==> src/rtl/lsu_pkg.sv <==
// Shared load/store definitions: funct3 encodings, FSM state encoding and
// the access-legality rule used when a request is accepted.
package lsu_pkg;

    typedef enum logic [1:0] {
        ST_IDLE = 2'd0,
        ST_BUS  = 2'd1,
        ST_RESP = 2'd2
    } lsu_state_t;

    localparam logic [2:0] F3_LB  = 3'd0;
    localparam logic [2:0] F3_LH  = 3'd1;
    localparam logic [2:0] F3_LW  = 3'd2;
    localparam logic [2:0] F3_LBU = 3'd4;
    localparam logic [2:0] F3_LHU = 3'd5;
    localparam logic [2:0] F3_SB  = 3'd0;
    localparam logic [2:0] F3_SH  = 3'd1;
    localparam logic [2:0] F3_SW  = 3'd2;

    // Unsupported width encoding, or a halfword/word not naturally aligned.
    function automatic logic lsu_illegal(input logic       is_st,
                                         input logic [2:0] f3,
                                         input logic [1:0] lo);
        logic bad_width;
        logic misal;
        if (is_st) bad_width = (f3 > F3_SW);
        else       bad_width = (f3 == 3'd3) || (f3 == 3'd6) || (f3 == 3'd7);
        misal = ((f3[1:0] == 2'd1) && lo[0]) ||
                ((f3[1:0] == 2'd2) && (lo != 2'd0));
        return bad_width || misal;
    endfunction

endpackage

==> src/rtl/lsu_unit_align.sv <==
// Byte-lane steering: store data replication and strobes, and load
// extraction with sign/zero extension. Purely combinational.
module lsu_align
    import lsu_pkg::*;
(
    input  logic [2:0]  funct3,
    input  logic [1:0]  addr_lo,
    input  logic [31:0] store_data,
    input  logic [31:0] rdata,
    output logic [31:0] wdata,
    output logic [3:0]  wstrb,
    output logic [31:0] load_data
);

    logic [31:0] shifted;

    // Store lanes: replicate the datum across the word, strobe the addressed bytes.
    always_comb begin
        wdata = store_data;
        wstrb = 4'b1111;
        case (funct3[1:0])
            2'd0: begin
                wdata = {4{store_data[7:0]}};
                wstrb = 4'b0001 << addr_lo;
            end
            2'd1: begin
                wdata = {2{store_data[15:0]}};
                wstrb = 4'b0011 << {addr_lo[1], 1'b0};
            end
            default: begin
                wdata = store_data;
                wstrb = 4'b1111;
            end
        endcase
    end

    // Load extract: bring the addressed byte/half down to bit 0, then extend.
    always_comb begin
        shifted   = rdata >> {addr_lo, 3'b000};
        load_data = 32'd0;
        case (funct3)
            F3_LB:   load_data = {{24{shifted[7]}}, shifted[7:0]};
            F3_LH:   load_data = {{16{shifted[15]}}, shifted[15:0]};
            F3_LW:   load_data = rdata;
            F3_LBU:  load_data = {24'd0, shifted[7:0]};
            F3_LHU:  load_data = {16'd0, shifted[15:0]};
            default: load_data = 32'd0;
        endcase
    end

endmodule

==> src/rtl/lsu_unit.sv <==
// RV32I load/store unit: one bus transaction per request, with alignment
// checking and a bus-response timeout.
//
// state   | meaning
// --------+----------------------------------------------------------
// ST_IDLE | waiting for start; request fields sampled here
// ST_BUS  | mem_req held with stable address/data; waiting on mem_ready
// ST_RESP | done pulse with fault status; returns to ST_IDLE
module lsu_unit
    import lsu_pkg::*;
#(
    parameter int unsigned TIMEOUT = 16
) (
    input  logic        clk,
    input  logic        reset,
    input  logic        start,
    input  logic        is_store,
    input  logic [2:0]  funct3,
    input  logic [31:0] addr,
    input  logic [31:0] store_data,
    output logic        busy,
    output logic        done,
    output logic        fault,
    output logic [31:0] load_data,
    output logic        mem_req,
    output logic        mem_we,
    output logic [31:0] mem_addr,
    output logic [31:0] mem_wdata,
    output logic [3:0]  mem_wstrb,
    input  logic        mem_ready,
    input  logic [31:0] mem_rdata
);

    localparam int CW = (TIMEOUT > 0) ? $clog2(TIMEOUT + 1) : 1;

    lsu_state_t  state_q, state_d;
    logic [2:0]  f3_q, f3_d;
    logic [1:0]  lo_q, lo_d;
    logic [CW-1:0] cnt_q, cnt_d;
    logic        busy_q, busy_d, done_q, done_d, fault_q, fault_d;
    logic        req_q, req_d, we_q, we_d;
    logic [31:0] ld_q, ld_d, maddr_q, maddr_d, wdata_q, wdata_d;
    logic [3:0]  wstrb_q, wstrb_d;

    logic [2:0]  al_f3;
    logic [1:0]  al_lo;
    logic [31:0] al_wdata, al_ldata;
    logic [3:0]  al_wstrb;
    logic        timed_out;

    // In IDLE the aligner sees the incoming request; afterwards the latched one.
    assign al_f3 = (state_q == ST_IDLE) ? funct3 : f3_q;
    assign al_lo = (state_q == ST_IDLE) ? addr[1:0] : lo_q;

    lsu_align u_align (
        .funct3     (al_f3),
        .addr_lo    (al_lo),
        .store_data (store_data),
        .rdata      (mem_rdata),
        .wdata      (al_wdata),
        .wstrb      (al_wstrb),
        .load_data  (al_ldata)
    );

    assign timed_out = (TIMEOUT != 0) && (cnt_q == CW'(TIMEOUT));

    // Next-state and next-output computation for the request FSM.
    always_comb begin
        state_d = state_q;
        f3_d    = f3_q;
        lo_d    = lo_q;
        cnt_d   = cnt_q;
        done_d  = 1'b0;
        fault_d = 1'b0;
        req_d   = req_q;
        we_d    = we_q;
        ld_d    = ld_q;
        maddr_d = maddr_q;
        wdata_d = wdata_q;
        wstrb_d = wstrb_q;
        case (state_q)
            ST_IDLE: begin
                if (start) begin
                    f3_d = funct3;
                    lo_d = addr[1:0];
                    if (lsu_illegal(is_store, funct3, addr[1:0])) begin
                        state_d = ST_RESP;
                        done_d  = 1'b1;
                        fault_d = 1'b1;
                    end else begin
                        state_d = ST_BUS;
                        cnt_d   = '0;
                        req_d   = 1'b1;
                        we_d    = is_store;
                        maddr_d = {addr[31:2], 2'b00};
                        wdata_d = al_wdata;
                        wstrb_d = is_store ? al_wstrb : 4'b0000;
                    end
                end
            end
            ST_BUS: begin
                if (mem_ready) begin
                    state_d = ST_RESP;
                    done_d  = 1'b1;
                    req_d   = 1'b0;
                    if (!we_q) ld_d = al_ldata;
                end else if (timed_out) begin
                    state_d = ST_RESP;
                    done_d  = 1'b1;
                    fault_d = 1'b1;
                    req_d   = 1'b0;
                end else if (TIMEOUT != 0) begin
                    cnt_d = cnt_q + CW'(1);
                end
            end
            ST_RESP: state_d = ST_IDLE;
            default: state_d = ST_IDLE;
        endcase
        busy_d = (state_d != ST_IDLE);
    end

    // State and registered outputs; reset abandons any in-flight access.
    always_ff @(posedge clk or posedge reset) begin
        if (reset) begin
            state_q <= ST_IDLE;
            f3_q    <= 3'd0;
            lo_q    <= 2'd0;
            cnt_q   <= '0;
            busy_q  <= 1'b0;
            done_q  <= 1'b0;
            fault_q <= 1'b0;
            req_q   <= 1'b0;
            we_q    <= 1'b0;
            ld_q    <= 32'd0;
            maddr_q <= 32'd0;
            wdata_q <= 32'd0;
            wstrb_q <= 4'd0;
        end else begin
            state_q <= state_d;
            f3_q    <= f3_d;
            lo_q    <= lo_d;
            cnt_q   <= cnt_d;
            busy_q  <= busy_d;
            done_q  <= done_d;
            fault_q <= fault_d;
            req_q   <= req_d;
            we_q    <= we_d;
            ld_q    <= ld_d;
            maddr_q <= maddr_d;
            wdata_q <= wdata_d;
            wstrb_q <= wstrb_d;
        end
    end

    assign busy      = busy_q;
    assign done      = done_q;
    assign fault     = fault_q;
    assign load_data = ld_q;
    assign mem_req   = req_q;
    assign mem_we    = we_q;
    assign mem_addr  = maddr_q;
    assign mem_wdata = wdata_q;
    assign mem_wstrb = wstrb_q;

endmodule

==> config.mk <==
export PLATFORM = ihp-sg13g2
export DESIGN_NAME = lsu_unit
export DESIGN_NICKNAME = d
export VERILOG_FILES = /design/src/rtl/lsu_pkg.sv /design/src/rtl/lsu_unit_align.sv /design/src/rtl/lsu_unit.sv
export SDC_FILE = /design/constraint.sdc
export NUM_CORES = 1
export LEC_CHECK = 0
export BUFFER_PORTS_ARGS = -buffer_cell sg13g2_buf_2
export CAP_MARGIN = 20
export CORE_ASPECT_RATIO = 0.75
export CORE_MARGIN = 20
export CORE_UTILIZATION = 40
export DETAILED_ROUTE_END_ITERATION = 7
export PLACE_DENSITY = 0.66
export SETUP_SLACK_MARGIN = 0.1
export SYNTH_ARGS = -nofsm -noshare
export SYNTH_HDL_FRONTEND = slang
export SYNTH_SLANG_ARGS = --single-unit
==> constraint.sdc <==
create_clock -name clk -period 6.1 [get_ports clk]
set_input_delay 0.915 -clock clk [delete_from_list [all_inputs] [get_ports clk]]
set_output_delay 0.915 -clock clk [all_outputs]
set_load 0.05 [all_outputs]
Yosys cells after proc, flatten, opt, wreduce, memory -nomap -nowiden:

Cells that the tools add are included.

* flip-flop bits (word level): 115
* output and inout bits: 105

* add/sub/neg operators: 1
* $lt $le $gt $ge: 1
* eq/ne operators: 17
* shifts and indexed selects: 3
* mux-type cells: 31
* bitwise logic cells: 2
* reductions and logical operators: 17

Operators with widths (count)
* $pmux 32 s5: 1
* $pmux 32 s2: 1
* $shr 32x5->16: 1
* $mux 5: 4
* $eq 3x3->1 const B: 4
* $mux 1: 12
* $mux 2: 5
* $pmux 5 s2: 1
* $ne 2x2->1 const B: 4
* $pmux 4 s2: 1
* $eq 2x1->1 const B: 3
* $eq 3x2->1 const B: 2
* $pmux 1 s2: 3
* $reduce_and 3->1: 2
* $reduce_bool 2->1: 3
* $add 5x1->5 const B: 1
* $eq 5x5->1 const B: 1
* $reduce_and 5->1: 1
* $logic_not 2->1: 2
* $logic_or 1x1->1: 4
* $mux 4: 1
* $pmux 2 s2: 1
* $reduce_and 4->1: 1
* $shl 1x2->4 const A: 1
* other kinds (10): 12

Longest topological paths before layout:

Gate-level depths: netlist of the first run.

* depth in word-level cells: 11
* gate-level depth with buffers: 11

Modules after synthesis:

Synthesis of the first run repeated with hierarchy kept, for this count alone.

* cells, all modules: 466
* area, all modules: 10234.4 um^2

Modules (own cells, without submodules)
* lsu_unit: times used 1, cells each 288, area an instance 8279.1 um^2, sequential area each 5584.7 um^2
* lsu_align: times used 1, cells each 178, area an instance 1955.3 um^2, sequential area each 0.0 um^2

Least setup slack after synthesis of the first run:

OpenSTA, ideal clock, no wires.

* path type: input -> register
* start point: input port addr[0]
* end point: register ld_q[16] (netlist: load_data[16])
* setup time: 120 ps
* arrival time: 1825 ps
* slack: 4155 ps
* stages on the path: 10
* buffers on the path: 4
* path through: buf_1 nor2b_1 mux2_2 buf_8 and3_2 a21o_1 a22oi_1 buf_8 buf_16 nand2_2

* word-level cells in the longest chain between the ends: 3

Ends and longest elaborated chain
* from (decl): line lsu_unit.sv:19 `input logic [31:0] addr,`
* $mux 2: line lsu_unit.sv:53 `assign al_lo = (state_q == ST_IDLE) ? addr[1:0] : lo_q;`
* $shr 32x5->16: line lsu_unit_align.sv:39 `shifted = rdata >> {addr_lo, 3'b000};`
* $pmux 32 s5: line lsu_unit_align.sv:41 `case (funct3)`
* to (signal assigned): line lsu_unit.sv:148 `ld_q <= ld_d;`
* to (decl): line lsu_unit.sv:42 `logic [31:0] ld_q, ld_d, maddr_q, maddr_d, wdata_q, wdata_d;`

No other way between the ends.
A chain may end at the register's enable or synchronous reset.

Final worst setup path of the first run:

* start point: input port is_store
* end point: register wdata_q[18] (netlist: mem_wdata[18])

* word-level cells in the longest chain between the ends: 6

Ends and longest elaborated chain
* from (decl): line lsu_unit.sv:17 `input logic is_store,`
* $mux 1: line lsu_pkg.sv:26 `if (is_st) bad_width = (f3 > F3_SW);`
* $mux 1: line lsu_unit.sv:83 `if (start) begin`
* $mux 1: line lsu_unit.sv:81 `case (state_q)`
* $logic_or 1x1->1: line lsu_pkg.sv:30 `return bad_width || misal;`
* $not 1->1 (no line)
* $reduce_and 3->1 (no line)
* to (signal assigned): line lsu_unit.sv:150 `wdata_q <= wdata_d;`
* to (decl): line lsu_unit.sv:42

No other way between the ends. The select of a mux whose other input is x is not followed.

==> impl_metrics.yaml, run 1 <==
status:
  status: "finished, violations left"
  violations: "fanout limit"
route:
  dr_total_vias: 4675
  viasPerCell: 6.103
  wire_per_inst_um: 33.62
  wirelength_um: 25750
  drtIter0Drc: 230
  first_pass_iters: 4
  ant_nets: 0
  drc_errors: 0
synth:
  syn-cell-area_um2: 9898
  synthMuxAreaShare_pct: 14.23
  syn_inst: 484
  synthFlopType: "dfrbpq_1"
  synth_xor_area_share_pct: 0.5867
  yosys.area_share.simple_pct: 12.17
  ys_types: 34
  yosys_warnings: 1
  synth_compound_area_share_pct: 10.77
  synth_comb_area_leader: "multiplexers"
  syn_avg_cell_area_um2: 20.45
  yosysSeqAreaShare_pct: 56.43
  ys_ff_latch: 114
setup_path:
  rr_endpoint: "mem_wdata[18]$_DFFE_PP0P_"
  crit_family: "buffers and inverters"
  cp_slowest_cell: "buf_1"
  rrSetupSlack_ns: 4.10
  r2r_start: "state_q[0]$_DFF_PP0_"
  reg2reg_depth: 8
  worstPathCellList: "buf_2 -> a221oi_1 -> nor2_1 -> nor2_1 -> buf_1 -> buf_1 -> buf_1 -> buf_1 -> mux2_1"
  cp-start-kind: "input pin"
  critical-path-max-stage-delay_ns: 0.26
  cp.required_ns: 6.35
  critPathMostFrequentCell: "buf_1"
  path_buf_inv: 5
  end_kind: "register"
  cp_max_fo: 8
  worstPathArrival_ns: 2.55
  setup.worst_path.class: "input pin to register"
cts:
  cts_setup_buffers: 0
  htreeDepth: 5
  path_clk_slew_ns: 0.02
  cts_tree: "built"
  cts_root_buffer: "buf_8"
  postCtsHoldBufs: 0
  cts_buffers: 49
  insertion_delay_ns: 0.37
  clockBufferDepth: 3
  numClockSinks: 114
  post_cts_resized: 0
layout:
  multiInputGateArea_um2: 3738
  drive_gt1_share_pct: 36.03
  areaGrowthSynthToFinish_pct: 33.53
  nFillCells: 1298
  nets: 858
  ff_latch_area_um2: 5585
  n_antenna_cell: 0
floorplan:
  start_util_pct: 41.23
  die_height_um: 176.2
  die_w_um: 221.6
  nWellTaps: 0
  core_um2: 24000
  io_pins: 209
  die-area_um2: 39060
  rows: 35
grt:
  grt_usage_pct: 8.583
  grt_pass1_vias: 5023
  grt_overflow_total: 0
  grt_max_degree: 17
  antenna_found_initial: 0
  grt_pass1_wl_um: 37810
placement:
  place_congestion: 0.5064
  place_ws_ns: 3.398
  hpwl_um: 20560
  numPortBuffers: 206
worst_hold_path:
  min-delay-start: "mem_req$_DFFE_PP0P_"
  hold_path_class: "register to register"
  worstHoldPathCells: 2
  min_to: "mem_req$_DFFE_PP0P_"
job:
  maxCapViolations: 0
sta:
  finalSetupViolCount: 0
  max_freq_mhz: 433.7
  fin_worst_skew_ns: 0.01391
  setup_ws_ns: 3.794
  hold_viol: 0
  period_share_pct: 37.80
  min_period_ns: 2.306
  fanout_violations: 1
  tns_ns: 0
  rsz0062_at_grt: "false"
  tightestPinTransition_ns: 0.4051
  drv_slew: 0
  maxSlewHeadroom_pct: 83.85
pwr:
  pwr-share-seq_pct: 41.3
  ir_drop_mv: 3.279
  power_density_nw_per_um2: 279.2
  power.clock.fraction_pct: 29.5
  power.leakage_nw: 781.2
  p_sw_mw: 1.142
  netSwitchingFraction_pct: 30.94
  power_mw: 3.690
  internal-power_mw: 2.547
  combPwrFrac_pct: 29.2
[flip-flops by register name (all words and copies together), names as in the netlist]
name / count
mem_wstrb: 4
done: 1
mem_wdata: 32
lo_q: 2
load_data: 32
cnt_q: 5
state_q: 1
mem_addr: 30
fault: 1
mem_req: 1
mem_we: 1
f3_q: 3
busy: 1
[worst register-to-register path: cells and delay by family (launching register included)]
kind / cells / stage delay (ns)
buf+inv: 4 / 0.91
simple gates: 3 / 0.52
flops: 1 / 0.25
mux: 1 / 0.21
[through the flow]
stage / hold WS, ns / std cells / utilization (%) / cell area (µm²)
3_3_place_gp: 0.2727 / 703 / 48.47 / 11640
2_1_floorplan: 0.2808 / 485 / - / 9905
6_report: 0.2871 / 766 / 55.06 / 13220
3_5_place_dp: 0.2793 / 703 / 48.47 / 11640
5_1_grt: 0.3087 / 766 / 55.06 / 13220
4_1_cts: 0.2871 / 766 / 55.06 / 13220
[worst max path at each step]
stage,slack [ns],from,endpoint,cells past startpoint
final,3.79,is_store,mem_wdata[18]$_DFFE_PP0P_,9
after global routing,3.66,is_store,mem_wdata[16]$_DFFE_PP0P_,9
after CTS,3.79,is_store,mem_wdata[18]$_DFFE_PP0P_,9
after detailed placement,3.40,is_store,mem_addr[27]$_DFFE_PP0P_,9
after global placement,3.43,addr[1],mem_addr[29]$_DFFE_PP0P_,9
after floorplan,3.02,reset,busy$_DFF_PP0_,1
[power groups by stage]
stage	sequential (mW)	clock, mW	combinational, mW
finish	1.52	1.09	1.08
global route	1.55	1.14	1.14
CTS	1.53	1.10	1.09
detailed placement	1.53	0	1.08
global placement	1.52	0	1.07
floorplan	1.96	0	0.309
[metal layers]
layer,share of wire [%],track usage [%],routed length [µm]
Metal2,56,21.85,14370
Metal5,0,0,0
Metal3,43,13.35,10960
Metal4,1.7,0.04522,428
[synth_stat cells (2+ instances only)]
cell	instances	area share, %
nand2_2	11	1.2
buf_4	4	0.59
nor2_2	3	0.33
mux2_1	70	13
buf_16	2	0.92
inv_1	7	0.39
a221oi_1	10	1.5
buf_8	6	1.4
or2_1	4	0.37
nor2b_1	16	1.5
nand3_1	17	1.6
mux2_2	5	1.0
buf_2	12	1.1
o21ai_1	23	2.1
a22oi_1	40	4.4
a21oi_1	22	2.0
nor3_1	3	0.28
a21o_1	5	0.64
nor4_1	5	0.55
and2_1	3	0.28
nand2_1	36	2.6
nor2_1	21	1.5
nand2b_1	16	1.5
dfrbpq_1	114	56
xor2_1	3	0.44
buf_1	18	1.3
[layout by cell type (no fill, tap or decap), types with 2 or more instances in the layout]
cell type  count
nor2_2         3
nor2_1        21
dfrbpq_1     114
or2_1          4
and2_1         3
mux2_2         5
buf_16        16
buf_1         54
nand2b_1      16
o21ai_1       23
a21oi_1       22
a22oi_1       40
xor2_1         3
a21o_1         5
buf_8         33
buf_2        206
nand2_2       11
nor4_1         5
tielo          2
mux2_1        70
inv_1         21
nand2_1       36
nor3_1         3
nor2b_1       16
a221oi_1      10
nand3_1       17
[kinds of logic (layout without fill, tap and decap cells)]
logic type                Yosys count  after routing
AOI/OAI and AO/OA                 101            101
xor gates and xnor gates            4              4
buffers and inverters              49            330
DFF                               114            114
muxes                              76             76
other                               1              2
and+or+nand+nor                   139            139
[final cells by class]
cell class	instances	share of cell area (%)
inverter	7	0.2883
clock buffer	49	11.38
tie	2	0.1098
timing repair buffer	260	17.11
multi-input combinational	320	28.28
clock inverter	14	0.5766
sequential	114	42.26
(Power assumes the default switching activity.)
==> inputs of run 2 (changes only) <==
- ABC_AREA: default -> 1
- PLACE_DENSITY: 0.66 -> 0.69
- clock period: 6.1 -> 1.95 ns (I/O delays scaled with it)
==> run 2 against run 1 <==
The flow still finishes with violations (fanout limit). Combinational power grew to 3.2 times the previous value. Sequential power rose to 3.1 times the previous value. Worst hold slack got worse by 0.17 ns. Highest routed layer is now Metal5. First-iteration DRC count decreased by 25%. Cell count rose by 14%. Critical path depth is the same. Critical path type is now register to register.
==> impl_metrics.yaml, run 2 <==
status:
  status: "finished, violations left"
  violations: "fanout limit"
setup_path:
  end_kind: "register"
  reg2reg_depth: 9
  crit_cells: 9
  setup.worst_path.class: "register to register"
  path_buf_inv: 2
  crit_family: "simple AND/OR/NAND/NOR gates"
  worstPathArrival_ns: 1.86
  cp-start-kind: "register"
  cp_max_fo: 7
  cp.required_ns: 2.17
  worstPathCellList: "nor2_2 -> buf_1 -> o21ai_1 -> nand2_1 -> nor2_1 -> inv_2 -> nand2_1 -> a22oi_1 -> o21ai_1"
  cp_slowest_cell: "o21ai_1"
  critical-path-max-stage-delay_ns: 0.26
sta:
  period_share_pct: 83.88
  setup_ws_ns: 0.3144
  whs_ns: 0.1164
  finalSetupViolCount: 0
  tns_ns: 0
  tightestPinTransition_ns: 0.3019
  rsz0062_at_grt: "false"
  fanout_violations: 1
  drv_slew: 0
  maxSlewHeadroom_pct: 87.96
  hold_viol: 0
  fin_worst_skew_ns: 0.005984
  max_freq_mhz: 611.4
  min_period_ns: 1.636
grt:
  grt_max_degree: 17
  grt_pass1_vias: 5348
  grt_pass1_wl_um: 37650
  grt_usage_pct: 8.623
  grt_overflow_total: 0
  antenna_found_initial: 0
worst_hold_path:
  hold_path_class: "input pin to register"
  worstHoldPathCells: 3
floorplan:
  die-area_um2: 38690
  die_w_um: 220.6
  rows: 35
  start_util_pct: 41.07
  io_pins: 209
  die_height_um: 175.4
  nWellTaps: 0
  core_um2: 23810
route:
  wirelength_um: 25220
  drtIter0Drc: 173
  first_pass_iters: 4
  dr_total_vias: 4955
  dr_wl_metal3_um: 11670
  viasPerCell: 5.689
  ant_nets: 0
  wl_metal2_um: 12910
  dr_wl_metal4_um: 601
  drc_errors: 0
  wire_per_inst_um: 28.96
layout:
  areaGrowthSynthToFinish_pct: 37.08
  n_antenna_cell: 0
  layout_common_cells: "buf_2 (208), dfrbpq_1 (114), nand2_1 (76), inv_1 (75), buf_1 (59)"
  drive_gt1_share_pct: 32.49
  nets: 963
  layout_commonest_cell: "buf_2"
  nFillCells: 1295
placement:
  place_ws_ns: 0.2861
  place_congestion: 0.5716
  numPortBuffers: 206
  hpwl_um: 20260
pwr:
  power.clock.fraction_pct: 29.3
  internal-power_mw: 7.904
  p_sw_mw: 3.721
  power_density_nw_per_um2: 867.0
  pwr-share-seq_pct: 41.1
  combPwrFrac_pct: 29.6
  ir_drop_mv: 15.91
  netSwitchingFraction_pct: 32.01
  power.leakage_nw: 752.9
  power_mw: 11.63
cts:
  cts_setup_buffers: 0
  cts_root_buffer: "buf_8"
  numClockSinks: 114
  path_clk_slew_ns: 0.02
  cts_tree: "built"
  insertion_delay_ns: 0.36
  postCtsHoldBufs: 0
  post_cts_resized: 0
  cts_buffers: 49
  clockBufferDepth: 3
  htreeDepth: 5
synth:
  synthFlopType: "dfrbpq_1"
  yosysTopAreaCell: "dfrbpq_1"
  ys_types: 25
  yosys_warnings: 1
  yosysMostFrequentCell: "dfrbpq_1"
  yosysSeqAreaShare_pct: 57.10
  ys_ff_latch: 114
  syn-cell-area_um2: 9781
  ys_top_cells_by_area: "dfrbpq_1 (57%), mux2_1 (7.0%), nand2_1 (5.6%)"
  synth_commonest_cells: "dfrbpq_1 (114), nand2_1 (76), inv_1 (62)"
  syn_inst: 572
  syn_avg_cell_area_um2: 17.10
  synth_top_area_share_pct: 57.10
job:
  maxCapViolations: 0
## run 2: worst paths after layout
check	startpoint	to	slack, ns
max	done$_DFF_PP0_	load_data[5]$_DFFE_PP0P_	0.31
min	store_data[13]	mem_wdata[13]$_DFFE_PP0P_	0.12
min in group asynchronous	reset	mem_addr[6]$_DFFE_PP0P_	0.23
max in group asynchronous	reset	load_data[2]$_DFFE_PP0P_	1.17
max reg2reg	done$_DFF_PP0_	load_data[5]$_DFFE_PP0P_	0.31
min reg2reg	mem_wdata[23]$_DFFE_PP0P_	mem_wdata[23]$_DFFE_PP0P_	0.29
## run 2: per-layer routing
layer   share of wire (%)  vias up  GRT usage, %
Metal1                  -     2584             -
Metal2                 51     2267         20.72
Metal3                 46      100         14.42
Metal4                2.4        4       0.01143
Metal5               0.17        -             0
## run 2: worst register-to-register path, stage delays in order, from the launching register on
cell	delay, ns
dfrbpq_1	0.25
nor2_2	0.07
buf_1	0.13
o21ai_1	0.26
nand2_1	0.13
nor2_1	0.19
inv_2	0.08
nand2_1	0.15
a22oi_1	0.12
o21ai_1	0.12
## run 2: cell type report
type                            instances  area (µm²)  area share [%]
Clock buffer                           49        1504           11.22
Clock inverter                         14       76.20          0.5683
Inverter                               66       368.3           2.747
Multi-Input combinational cell        359        3545           26.44
Sequential cell                       114        5585           41.65
Tie cell                                2       14.52          0.1083
Timing Repair Buffer                  267        2315           17.27
## run 2: logic make-up (layout without fill, tap and decap cells)
| kind of cell | Yosys count | after routing | synth area share (%) |
|---|---|---|---|
| simple gates | 184 | 184 | 14.93 |
| other cells | 1 | 2 | 0.07421 |
| mux | 38 | 38 | 7.050 |
| buf+inv | 98 | 396 | 6.586 |
| compound gates | 137 | 137 | 14.25 |
| flops | 114 | 114 | 57.10 |
## run 2: power by group through the flow
stage / sequential (mW) / clock [mW] / combinational (mW)
after floorplan: 6.19 / 0 / 0.920
after global routing: 4.87 / 3.57 / 3.67
after detailed placement: 4.80 / 0 / 3.47
after global placement: 4.79 / 0 / 3.43
final: 4.78 / 3.40 / 3.44
after CTS: 4.80 / 3.44 / 3.48
## run 2: through the flow
stage / area (µm²) / utilization [%] / std cells
after floorplan: 9791 / - / 573
after global placement: 11830 / 49.67 / 808
after detailed placement: 11830 / 49.67 / 808
after CTS: 13410 / 56.30 / 871
after global routing: 13410 / 56.30 / 871
final: 13410 / 56.30 / 871
==> inputs of run 3 (changes only) <==
- ABC_AREA: 1 -> 0
- clock period: 1.95 -> 1.5 ns (I/O delays scaled with it)
==> run 3 against run 2 <==
The flow still finishes with violations (fanout limit). First-iteration DRC count rose by 69%. Utilization grew 0.54 points. Count of clock-buffer cells in the layout did not move. Combinational power rose by 31%. Critical path depth down 1. Critical path type unchanged. Sequential share of layout area fell by 0.69 points. Fmax is 20% higher. Register-to-register slack lost 0.18 ns. Cell area increased by 1.8%. Die area grew 0.94%. Setup slack worse by 0.18 ns. Highest routed layer is now Metal4. Cell count fell by 8.2%.
==> impl_metrics.yaml, run 3 (synthesis gave the netlist of run 1 again) <==
status:
  status: "finished, violations left"
  violations: "fanout limit"
pwr:
  ir_drop_mv: 16.55
  power_density_nw_per_um2: 1108
  power.leakage_nw: 758.1
route:
  viasPerCell: 6.098
  wirelength_um: 26550
  first_pass_iters: 4
  dr_total_vias: 4878
  drtIter0Drc: 293
  wire_per_inst_um: 33.19
  ant_nets: 0
  drc_errors: 0
job:
  maxCapViolations: 0
layout:
  drive_gt1_share_pct: 39.38
  nFillCells: 1297
  n_antenna_cell: 0
  design_area_um2: 13640
  layout_common_cells: "buf_2 (226), dfrbpq_1 (112), mux2_1 (68), buf_1 (60), a22oi_1 (40)"
  areaGrowthSynthToFinish_pct: 37.86
  nets: 892
  layout_commonest_cell: "buf_2"
setup_path:
  rrSetupSlack_ns: 0.13
  cp-start-kind: "register"
  reg2reg_depth: 8
  rr_endpoint: "load_data[17]$_DFFE_PP0P_"
  worstPathArrival_ns: 1.61
  setup.worst_path.class: "register to register"
  end_kind: "register"
  cp.required_ns: 1.74
  cp_max_fo: 7
  r2r_start: "done$_DFF_PP0_"
worst_hold_path:
  worstHoldPathCells: 2
  hold_path_class: "input pin to register"
  min-delay-start: "addr[28]"
  min_to: "mem_addr[28]$_DFFE_PP0P_"
floorplan:
  nWellTaps: 0
  die_height_um: 176.2
  die-area_um2: 39060
  rows: 35
  io_pins: 209
  die_w_um: 221.6
  start_util_pct: 41.23
  core_um2: 24000
sta:
  fanout_violations: 1
  min_period_ns: 1.366
  rsz0062_at_grt: "true"
  maxSlewHeadroom_pct: 88.99
  tightestPinTransition_ns: 0.2761
  hold_viol: 0
  fin_worst_skew_ns: 0.007805
  finalSetupViolCount: 0
  period_share_pct: 91.08
  drv_slew: 0
  max_freq_mhz: 732.0
  whs_ns: 0.05403
  setup_ws_ns: 0.1339
placement:
  numPortBuffers: 206
  hpwl_um: 21110
  placed_cell_area_um2: 11880
  place_ws_ns: -0.04664
  place_congestion: 0.5208
grt:
  grt_overflow_total: 0
  antenna_found_initial: 0
  grt_pass1_vias: 5142
  grt_usage_pct: 8.862
  grt_pass1_wl_um: 39030
  grt_max_degree: 17
cts:
  htreeDepth: 5
  cts_tree: "built"
  cts_buffers: 49
  path_clk_slew_ns: 0.02
  cts_root_buffer: "buf_8"
  insertion_delay_ns: 0.36
  clockBufferDepth: 3
  numClockSinks: 114
  postCtsHoldBufs: 0
## run 3: cell types whose count changed in the layout (fill, tap and decap cells not counted), sizes merged, moves of 10 or more
cell and change:
inv -59, mux2 +37, nand2 -34, nor2 -33
buf +27, a21oi -26, o21ai -18, nand2b +13
a221oi +10
## run 3: area by class of cell
type / count / area [µm²] / share of cell area [%]
tie cells: 2 / 14.52 / 0.1064
repair buffers: 294 / 2656 / 19.47
clock buffers: 49 / 1504 / 11.02
flip-flops and latches: 114 / 5588 / 40.96
clock inverters: 14 / 76.20 / 0.5585
multi-input cells: 320 / 3761 / 27.57
inverters: 7 / 43.55 / 0.3191
## run 3: worst max-delay path by stage
| stage | slack [ns] | endpoint | cells after the start | start |
|---|---|---|---|---|
| 6_report | 0.13 | load_data[17]$_DFFE_PP0P_ | 8 | done$_DFF_PP0_ |
| 3_3_place_gp | 0.02 | load_data[27]$_DFFE_PP0P_ | 7 | state_q[0]$_DFF_PP0_ |
| 3_5_place_dp | -0.05 | load_data[27]$_DFFE_PP0P_ | 7 | state_q[0]$_DFF_PP0_ |
| 5_1_grt | 0.05 | load_data[0]$_DFFE_PP0P_ | 7 | state_q[0]$_DFF_PP0_ |
| 2_1_floorplan | 0.09 | load_data[16]$_DFFE_PP0P_ | 11 | done$_DFF_PP0_ |
| 4_1_cts | 0.11 | load_data[27]$_DFFE_PP0P_ | 7 | state_q[0]$_DFF_PP0_ |
## run 3: routing by layer
| metal | vias to the layer above | part of all wire [%] | track usage (%) | wire length [µm] |
|---|---|---|---|---|
| Metal1 | 2439 | - | - | - |
| Metal2 | 2321 | 57 | 23.52 | 15050 |
| Metal3 | 118 | 41 | 13.04 | 10810 |
| Metal4 | 0 | 2.6 | 0.03392 | 690 |
| Metal5 | - | 0 | 0 | 0 |
## run 3: timing repair
action	CTS	global route
pin swaps	3	4
resized for setup	9	9
endpoints found under the setup margin	34	39
setup buffers	4	14
## run 3: power by group
group	internal (mW)	switching, mW
clock network	3.18	1.24
registers	5.75	0.435
logic	1.51	3.00
## run 3: metrics by stage
step	power, mW	TNS [ns]	cells	utilization (%)
after floorplan	9.219	0	485	-
after global placement	10.58	0	718	49.46
after detailed placement	10.69	-0.2108	719	49.49
after CTS	15.15	0	786	56.28
after global routing	15.66	0	800	56.84
final	15.12	0	800	56.84
## run 3: worst max-delay path, stage by stage, from the launching register on
cell and delay, ns:
dfrbpq_2 0.21, or2_2 0.17, buf_1 0.08, mux2_2 0.15, and3_2 0.10, a21o_1 0.10, a22oi_1 0.20, buf_2 0.18
nand2_2 0.05
